File: config.mk
export PLATFORM = ihp-sg13g2
export DESIGN_NAME = bram_stream_reader
export DESIGN_NICKNAME = d
export VERILOG_FILES = /design/src/rtl/bram_stream_reader.sv
export SDC_FILE = /design/constraint.sdc
export NUM_CORES = 1
export LEC_CHECK = 0
export BUFFER_PORTS_ARGS = -buffer_cell sg13g2_buf_1
export CAP_MARGIN = 25
export CORE_MARGIN = 30
export CORE_UTILIZATION = 50
export DETAILED_ROUTE_END_ITERATION = 10
export GPL_TIMING_DRIVEN = 0
export PLACE_DENSITY = 0.79
export SLEW_MARGIN = 0
export SYNTH_ARGS = -nofsm -noshare
export SYNTH_HDL_FRONTEND = slang
export SYNTH_SLANG_ARGS = --single-unit
File: constraint.sdc
create_clock -name clock -period 1.31 [get_ports clock]
set_input_delay 0.131 -clock clock [delete_from_list [all_inputs] [get_ports clock]]
set_output_delay 0.131 -clock clock [all_outputs]
set_load 0.01 [all_outputs]
File: src/rtl/bram_stream_reader.sv
// Burst reader: streams cmdLength words from block RAM starting at cmdAddress, one word per cycle.
// First word valid two cycles after command accept; backpressure gates the RAM enable so the RAM output register holds the word.
module bram_stream_reader #(
  parameter int DATA_WIDTH = 16,
  parameter int ADDR_WIDTH = 10,
  parameter int LEN_WIDTH  = ADDR_WIDTH + 1
) (
  input  logic                  clock,
  input  logic                  reset,
  input  logic                  cmdValid,
  output logic                  cmdReady,
  input  logic [ADDR_WIDTH-1:0] cmdAddress,
  input  logic [LEN_WIDTH-1:0]  cmdLength,
  output logic                  ramEnable,
  output logic [ADDR_WIDTH-1:0] ramAddress,
  input  logic [DATA_WIDTH-1:0] ramDataOut,
  output logic                  outValid,
  input  logic                  outReady,
  output logic [DATA_WIDTH-1:0] outData,
  output logic                  outLast,
  output logic                  busy,
  output logic                  donePulse
);

  typedef enum logic {
    IDLE = 1'b0,
    READ = 1'b1
  } state_t;

  state_t                 state;
  state_t                 state_next;
  logic [LEN_WIDTH-1:0]   remaining;
  logic                   issue;
  logic                   accept;
  logic                   accept_empty;
  logic                   last_taken;

  always_ff @(posedge clock) begin
    if (reset) begin
      state <= IDLE;
    end else begin
      state <= state_next;
    end
  end

  always_comb begin
    state_next   = state;
    cmdReady     = 1'b0;
    busy         = 1'b0;
    issue        = 1'b0;
    accept       = 1'b0;
    accept_empty = 1'b0;
    last_taken   = 1'b0;
    case (state)
      IDLE: begin
        cmdReady = 1'b1;
        if (cmdValid) begin
          if (cmdLength == '0) begin
            accept_empty = 1'b1;
          end else begin
            accept     = 1'b1;
            state_next = READ;
          end
        end
      end
      READ: begin
        busy = 1'b1;
        // Next read only when the output stage is empty or being drained this cycle.
        issue      = (remaining != '0) && (!outValid || outReady);
        last_taken = outValid && outReady && outLast;
        if (last_taken) begin
          state_next = IDLE;
        end
      end
      default: state_next = IDLE;
    endcase
  end

  // The RAM output register is the only data stage, so the stream word is the RAM output.
  assign ramEnable = issue;
  assign outData   = ramDataOut;

  always_ff @(posedge clock) begin
    if (reset) begin
      ramAddress <= '0;
      remaining  <= '0;
      outValid   <= 1'b0;
      outLast    <= 1'b0;
      donePulse  <= 1'b0;
    end else begin
      donePulse <= accept_empty || last_taken;
      if (accept) begin
        ramAddress <= cmdAddress;
        remaining  <= cmdLength;
      end
      if (issue) begin
        ramAddress <= ramAddress + ADDR_WIDTH'(1);
        remaining  <= remaining - LEN_WIDTH'(1);
        outValid   <= 1'b1;
        outLast    <= (remaining == LEN_WIDTH'(1));
      end else if (outValid && outReady) begin
        outValid <= 1'b0;
        outLast  <= 1'b0;
      end
    end
  end

endmodule
==> results of run 1 <==
[through the flow]
stage / hold WS [ps] / instance area [um2] / instances / TNS [ps]
3_3_place_gp: 309 / 3510 / 285 / 0
6_report: 131 / 3800 / 314 / 0
5_1_grt: 132 / 3800 / 314 / 0
4_1_cts: 124 / 3720 / 306 / 0
3_5_place_dp: 309 / 3580 / 294 / -2360
2_1_floorplan: 187 / 3110 / 229 / 0
[sequential cells by signal, indices dropped and copies added (netlist names)]
name        flops
state           1
outValid        1
remaining      11
ramAddress     10
outLast         1
donePulse       1
[logic make-up after synthesis]
kind of cell    count (synthesis)  share of synthesized area, %
simple gates                   80                          29.0
compound gates                 53                          17.4
buf+inv                        45                          11.0
flops                          25                          41.8
xor+xnor                        1                         0.495
other cells                     1                         0.248
[repair_timing]
item | 4_1_cts | 5_1_grt
pin swaps | 3 | 3
setup buffers | 4 | 10
setup endpoints to repair | 19 | 19
hold buffers | 0 | 0
gates resized for setup | 7 | 4
[metal layers]
| layer | GRT usage [%] | vias up | wire [um] |
|---|---|---|---|
| Metal5 | 0 | - | 0 |
| Metal2 | 15.0 | 798 | 4250 |
| Metal3 | 8.96 | 71 | 3540 |
| Metal1 | - | 939 | - |
| Metal4 | 0.127 | 0 | 320 |
[final timing paths]
path	startpoint	end	slack, ps	depth (start not counted)
worst min-delay path	reset	remaining[9]	130	2
worst max-delay path	ramAddress[0]	ramAddress[8]	70	6
worst min register to register	ramAddress[9]	ramAddress[9]	320	2
worst max register to register	ramAddress[0]	ramAddress[8]	70	6
[where the power goes]
part | switching [mW] | total, mW | internal, mW
Sequential | 0.0417 | 1.14 | 1.10
Combinational | 0.203 | 0.348 | 0.144
Clock | 0.171 | 0.319 | 0.148
[cell type report]
cell class | instances | area [um2] | share of cell area, %
Multi-Input combinational cell | 134 | 1380 | 36.2
Tie cell | 25 | 181 | 4.77
Inverter | 17 | 98.0 | 2.58
Clock inverter | 3 | 16.3 | 0.429
Sequential cell | 25 | 1220 | 32.2
Clock buffer | 5 | 72.6 | 1.91
Timing Repair Buffer | 79 | 622 | 16.4
Buffer | 26 | 210 | 5.53
[cells in the final DEF (no fill, tap or decap), types with 6 or more instances in the layout]
cell	synthesis	final
buf_2	4	6
buf_1	22	92
nand3b_1	6	6
nor4_1	11	11
tiehi	1	25
nand2_1	10	10
o21ai_1	9	9
dfrbpq_1	25	25
buf_4	2	11
inv_1	16	19
a21oi_1	33	33
a22oi_1	8	8
nand3_1	18	18
[critical path: stages, from the launching register on]
cell,delay (ps)
dfrbpq_1,220
nand4_1,180
or3_1,170
buf_2,110
nor4_1,240
a22oi_1,110
a21oi_1,90
[synth_stat cells]
cell	instances
nand2_2	1
nand3_1	18
o21ai_1	9
a22oi_1	8
or3_1	2
or4_1	1
a21oi_1	33
buf_4	2
dfrbpq_1	25
tiehi	1
and3_1	2
buf_2	4
or4_2	1
nor2_1	4
and2_1	4
a221oi_1	3
nand2b_1	1
xnor2_1	1
buf_1	22
nor4_2	5
nor2b_1	3
nand3b_1	6
nor3_1	5
nand4_1	5
nor3_2	1
nor4_1	11
inv_4	1
inv_1	16
nand2_1	10
==> reports/metrics.cfg, run 1 <==
[power]
power_density_nw_per_um2=476
leakage_nw=133
peakVddDrop_uv=4550
finalPower_mw=1.81

[timing]
setup_ws_ps=73.5
clock.fmax_mhz=809
drv_fanout=0
period_needed_ps=1240
finalCritPeriodShare_pct=94.4
relSlewSlack_pct=89.7
setup_violations=0
final.setup_skew_ps=6.38
hold_viol_final=0
grt_setup_unrepaired=false
tightestPinTransition_ps=257
slew_violations=0

[clocking]
cts_buffer_depth=2
path_clk_slew_ps=50
cts_root_buffer=buf_4
cts_made_buffers=5
htreeDepth=2
cts_tree=built
cts.sinks=25
clk_latency_ps=200

[floorplan]
dieWidth_um=137
die_h_um=137
io_pins=73
dieArea_um2=18700
row_count=20
coreArea_um2=5770
initial_utilization_pct=50.8
tap_cells=0

[yosys]
synth_seq_area_share_pct=41.8
synth_area_um2=2930
yosysTopAreaCellShare_pct=41.8
synth.yosys.warnings=1
avgSynthCellArea_um2=14.3
synthTopCellsByArea=dfrbpq_1, a21oi_1, nand3_1, buf_1, nor4_1
ys_ff_latch=25
yosysTopAreaCell=dfrbpq_1
synthCells=205
synth.distinct_cells=29

[drt]
wire_per_inst_um=25.8
drtIter0Drc=143
ant_nets=0
dr.pass1.iters=4
finalWirelength_um=8110
vias_per_cell=5.76
drc_errors=0
vias=1808

[global_route]
grt.total_usage_pct=5.84
grt_overflow_total=0
grt_pass1_vias=1733
grt_max_degree=9
grt_pass1_wl_um=11600
antenna_found_initial=0

[layout]
drive_gt1_share_pct=8.60
nNetsFinal=354
nFillCells=330
fin_util_pct=65.9
diodes=0
area_growth_syn_to_layout_pct=29.7

[critical_path]
worstSetupPathType=reg2reg
start_kind=register
cp-end-kind=register
critical_path.max_fanout=6
required_ps=1380
cp_data_arrival_time_ps=1310

[placed_design]
post-place-ws_ps=-193
portBuffers=56
dp_hpwl_um=6590
gp_congestion=0.534

[flow_run]
drv_cap=0

[status]
status=finished, final reports clean

[min_path]
hold_path.class=in2reg

Power figures use the tool's default switching activity.
==> run 2, diff against run 1 <==
Settings changed: CTS_CLUSTER_SIZE set to 8, PLACE_DENSITY 0.79 to 0.91.
==> run 2 against run 1 <==
Against the previous run:
- die area unchanged
- hold slack gained 3.7 ps
- global-route usage increased by 0.14 points
- clock skew decreased by 2.8 ps
- sequential cell count unchanged
- sequential share of layout area down 0.47 points
- combinational power grew 7.8%
- core utilization grew 1.1 points
- clock power is essentially flat
- critical path type unchanged
- largest cell class unchanged
- largest power group unchanged
==> reports/metrics.cfg, run 2 (synthesis gave the netlist of run 1 again) <==
[clocking]
path_clk_slew_ps=50  ; about the same
cts.sinks=25  ; unchanged
cts_made_buffers=5  ; unchanged
cts_root_buffer=buf_4
cts_buffer_depth=2  ; unchanged
cts_tree=built
clk_latency_ps=200  ; about the same
htreeDepth=2  ; unchanged

[drt]
vias_per_cell=6.01  ; +4.4%
wl_metal4_um=745  ; +130%
wire_per_inst_um=27.2  ; +5.4%
drtIter0Drc=181  ; +27%
drc_errors=0  ; unchanged
wl_metal2_um=4110  ; -3.5%
dr.pass1.iters=4  ; unchanged
ant_nets=0  ; unchanged
finalWirelength_um=8630  ; +6.4%
vias=1905  ; +5.4%
dr_wl_metal3_um=3750  ; +5.9%

[global_route]
grt_pass1_vias=1719  ; -0.81%
antenna_found_initial=0  ; unchanged
grt.total_usage_pct=5.99  ; +0.14 points
grt_max_degree=9  ; unchanged
grt_pass1_wl_um=11800  ; +2.1%
grt_overflow_total=0  ; unchanged

[critical_path]
cp_data_arrival_time_ps=1330  ; +20 ps
required_ps=1380  ; about the same
start_kind=register
cp-end-kind=register
worstSetupPathType=reg2reg
critical_path.max_fanout=8  ; +2

[layout]
final_cell_mix=buf_1, a21oi_1, tiehi
diodes=0  ; unchanged
fin_cells=317  ; +0.96%
nFillCells=278  ; -16%
layout_commonest_cell=buf_1
nNetsFinal=357  ; +0.85%
area_growth_syn_to_layout_pct=31.8
multi_input_area_um2=1390  ; +1.1%
largest_reg_flops=11  ; unchanged
largestRegisters=remaining: 11 flops, ramAddress: 10 flops
drive_gt1_share_pct=11.0  ; +2.4 points
top_register=remaining
ff_latch_area_um2=1230  ; +0.15%

[timing]
period_needed_ps=1260  ; +21.6 ps
setup_tns_ps=0  ; unchanged
drv_fanout=0  ; unchanged
slew_violations=0  ; unchanged
finalCritPeriodShare_pct=96.0  ; +1.6 points
hold_viol_final=0  ; unchanged
clock.fmax_mhz=795  ; -1.7%
setup_violations=0  ; unchanged
relSlewSlack_pct=91.1  ; +1.3 points
final.setup_skew_ps=3.61  ; -2.76 ps
tightestPinTransition_ps=224  ; -33.4 ps

[placed_design]
dp_hpwl_um=6810  ; +3.3%
dpl.cell_count=294  ; unchanged
gp_congestion=0.539  ; +0.95%
portBuffers=56  ; unchanged

[status]
status=finished, final reports clean

[flow_run]
drv_cap=0  ; unchanged

[floorplan]
dieWidth_um=137  ; unchanged
dieArea_um2=18700  ; unchanged
io_pins=73  ; unchanged
row_count=20  ; unchanged
initial_utilization_pct=50.8  ; unchanged
tap_cells=0  ; unchanged
die_h_um=137  ; unchanged
coreArea_um2=5770  ; unchanged

[power]
finalPower_mw=1.84  ; +1.5%
power_density_nw_per_um2=475  ; about the same
leakage_nw=140  ; +4.9%
peakVddDrop_uv=6140  ; +35%

[min_path]
hold_path.class=in2reg

run 2: final timing paths:
path / start / endpoint / slack (ps) / depth (start not counted)
setup / recovery: state / ramAddress[9] / 50 / 11
hold / removal: cmdLength[10] / remaining[10] / 140 / 3
setup reg to reg: state / ramAddress[9] / 50 / 11
hold reg to reg: ramAddress[3] / ramAddress[3] / 340 / 2
run 2: repair_timing:
item	CTS	global route
pin swaps	4	5
resized for setup	10	8
hold buffers	0	0
setup buffers	4	12
setup endpoints to repair	20	15
run 2: critical path, stage by stage, from the launching register on:
cell and delay, ps:
dfrbpq_1 180, buf_2 90, buf_8 80, nor2b_1 100, buf_2 120, buf_4 120
nand2_1 70, buf_2 100, buf_1 60, buf_1 80, nand3b_1 60, a21oi_1 70
run 2: routing by layer:
metal,up-vias,GRT usage (%),part of all wire (%)
Metal5,-,0,0.39
Metal4,5,0.101,8.6
Metal3,116,8.94,43
Metal2,839,15.7,48
Metal1,945,-,-
run 2: report_power, final:
part | switching [mW] | total [mW] | internal (mW)
combinational | 0.218 | 0.375 | 0.157
clock | 0.172 | 0.320 | 0.148
sequential | 0.0413 | 1.14 | 1.10
total | 0.431 | 1.84 | 1.41
run 2: layout make-up:
type | count | area share, %
Multi-Input combinational cell | 134 | 36.0
Sequential cell | 25 | 31.7
Timing Repair Buffer | 81 | 17.0
Buffer | 27 | 5.73
Tie cell | 25 | 4.69
Inverter | 17 | 2.54
Clock buffer | 5 | 1.88
Clock inverter | 3 | 0.423
run 2: stage by stage:
stage | utilization (%) | hold WS (ps) | cell area [um2] | setup WS (ps)
2_1_floorplan | - | 187 | 3110 | 214
3_3_place_gp | 60.9 | 306 | 3510 | 29.7
3_5_place_dp | 62.0 | 310 | 3580 | -261
4_1_cts | 64.7 | 132 | 3730 | 15.6
5_1_grt | 67.0 | 142 | 3860 | -10.5
6_report | 67.0 | 135 | 3860 | 52.0
==> run 3, diff against run 2 <==
Settings changed: BUFFER_PORTS_ARGS -buffer_cell sg13g2_buf_1 to -buffer_cell sg13g2_buf_2, CORE_UTILIZATION 50 to 51, CTS_BUF_LIST set to sg13g2_buf_4 sg13g2_buf_8, PLACE_DENSITY 0.91 to 0.93.
==> run 3 against run 2 <==
Against the previous run:
- power grew 0.41%
- combinational power rose by 2%
- via count up 0.16%
- critical path depth fell by 5
- count of clock-buffer cells in the layout is the same
==> reports/metrics.cfg, run 3 (synthesis gave the netlist of run 1 again) <==
[status]
status=finished, final reports clean

[global_route]
use_metal3_pct=8.30  ; -0.64 points
metal2_usage_pct=17.0  ; +1.3 points
use_metal4_pct=0.252  ; +0.15 points
grt_pass1_vias=1822  ; +6.0%
grt_max_degree=9  ; unchanged
grt.total_usage_pct=6.12  ; +0.14 points
grt_pass1_wl_um=12400  ; +4.8%
grt_overflow_total=0  ; unchanged
grt_busiest_layer=Metal2
antenna_found_initial=0  ; unchanged

[drt]
vias_per_cell=6.12  ; +1.8%
drc_errors=0  ; unchanged
dr.pass1.iters=4  ; unchanged
wire_per_inst_um=27.9  ; +2.6%
ant_nets=0  ; unchanged
drtIter0Drc=97  ; -46%
finalWirelength_um=8710  ; +0.94%
vias=1908  ; +0.16%

[layout]
nFillCells=260  ; -6.5%
largestRegisters=remaining: 11 flops, ramAddress: 10 flops
area_growth_syn_to_layout_pct=33.3
drive_gt1_share_pct=27.6  ; +17 points
largest_reg_flops=11  ; unchanged
fin_util_pct=72.2  ; +5.2 points
finalInstanceArea_um2=3910  ; +1.1%
final_cell_mix=buf_2, buf_1, a21oi_1
top_register=remaining
diodes=0  ; unchanged
layout_commonest_cell=buf_2
nNetsFinal=352  ; -1.4%

[clocking]
cts_made_buffers=5  ; unchanged
htreeDepth=2  ; unchanged
holdBufCountCts=0  ; unchanged
cts_buffer_depth=2  ; unchanged
cts_tree=built
cts.sinks=25  ; unchanged
cts_root_buffer=buf_4
path_clk_slew_ps=50  ; about the same
clk_latency_ps=190  ; about the same

[floorplan]
coreArea_um2=5410  ; -6.2%
row_count=19  ; -5.0%
initial_utilization_pct=54.2  ; +3.4 points
dieArea_um2=18400  ; -1.1%
die_h_um=136  ; -0.55%
io_pins=73  ; unchanged
tap_cells=0  ; unchanged
dieWidth_um=136  ; -0.55%

[power]
leakage_nw=114  ; -18%
pwr-share-seq_pct=62.1  ; about the same
switching_share_pct=23.3  ; -0.17 points
peakVddDrop_uv=4150  ; -32%
pwr-share-comb_pct=20.8  ; +0.4 points
netSwitchingPower_uw=430  ; -0.33%
power_density_nw_per_um2=472  ; -0.71%
p_int_mw=1.41  ; +0.64%
p_clk_share_pct=17.2  ; -0.2 points
finalPower_mw=1.84  ; +0.41%

[timing]
clock.fmax_mhz=815  ; +2.5%
finalCritPeriodShare_pct=93.7  ; -2.3 points
drv_fanout=0  ; unchanged
final.setup_skew_ps=4.92  ; +1.31 ps
slew_violations=0  ; unchanged
grt_setup_unrepaired=false
period_needed_ps=1230  ; -30.5 ps
relSlewSlack_pct=90.3  ; -0.75 points
tightestPinTransition_ps=243  ; +18.9 ps
setup_ws_ps=82.5  ; +30.5 ps
hold_viol_final=0  ; unchanged
setup_violations=0  ; unchanged
setup_tns_ps=0  ; unchanged

[placed_design]
portBuffers=56  ; unchanged
post-place-ws_ps=-161  ; +99.6 ps
dpl-instance-area_um2=3680  ; +2.8%
gp_congestion=0.537  ; -0.41%
dp_hpwl_um=7020  ; +3.1%

[critical_path]
crit_path_cell_trace=nor4_2, buf_1, nand3_1, nand2_2, inv_4, buf_2
r2r_cells=7  ; -4
cp-end-kind=primary output
reg2reg_to=ramAddress[7]
start_kind=register
cp_num_buf_inv=3  ; -4
ff2ff_setup_slack_ps=90  ; +40 ps
reg2reg_from=remaining[1]
max_stage_delay_ps=230  ; +50 ps
required_ps=1180  ; -200 ps
cp_data_arrival_time_ps=1100  ; -230 ps
critical_path.max_fanout=5  ; -3
slowest_stage=dfrbpq_1
worstSetupPathType=reg2out
crit_family=simple AND/OR/NAND/NOR gates

[min_path]
holdPathEnd=remaining[9]
holdPathStages=2  ; -1
min_from=reset
hold_path.class=in2reg

[flow_run]
drv_cap=0  ; unchanged

[run 3: changes by cell type in the layout (fill, tap and decap cells not counted), sizes merged]
cell	before	now
buf	113	108
[run 3: metal layers]
layer   part of all wire, %  vias to the layer above  routed length [um]
Metal1                    -                      933                   -
Metal2                   53                      856                4610
Metal3                   37                      119                3260
Metal4                  9.6                        0                 840
Metal5                    0                        -                   0
[run 3: per-stage QoR]
stage | hold slack (ps) | instances
after floorplan | 187 | 229
after detailed placement | 299 | 294
after global placement | 294 | 285
after global routing | 110 | 312
after CTS | 96.7 | 307
final | 116 | 312
[run 3: worst max-delay path by stage]
stage / to / slack, ps / cells past startpoint / startpoint
floorplan: ramAddress[8] / 210 / 6 / ramAddress[1]
CTS: remaining[9] / 8 / 10 / state
detailed placement: remaining[3] / -160 / 10 / state
finish: ramEnable / 80 / 6 / remaining[5]
global route: ramEnable / 10 / 6 / remaining[5]
global placement: remaining[5] / 20 / 8 / cmdLength[9]
[run 3: final cells by class]
class	count	area [um2]	share of cell area, %
plain buffers	26	210	5.39
clock buffers	5	72.6	1.86
clock inverters	3	16.3	0.418
inverters	17	98.0	2.51
multi-input cells	134	1410	36.0
flip-flops and latches	25	1220	31.3
tie cells	25	181	4.64
repair buffers	77	699	17.9
[run 3: power by group through the flow]
stage          Clock, mW  Combinational [mW]  Sequential, mW
6_report           0.317               0.383            1.14
5_1_grt            0.350               0.415            1.15
4_1_cts            0.323               0.361            1.14
3_5_place_dp           0               0.342            1.16
3_3_place_gp           0               0.319            1.15
2_1_floorplan          0               0.202            1.15
[run 3: timing repair]
item	4_1_cts	5_1_grt
endpoints found under the setup margin	18	21
setup buffers	5	7
gates resized for setup	7	7
pin swaps	3	1
endpoints found under the hold margin	0	0
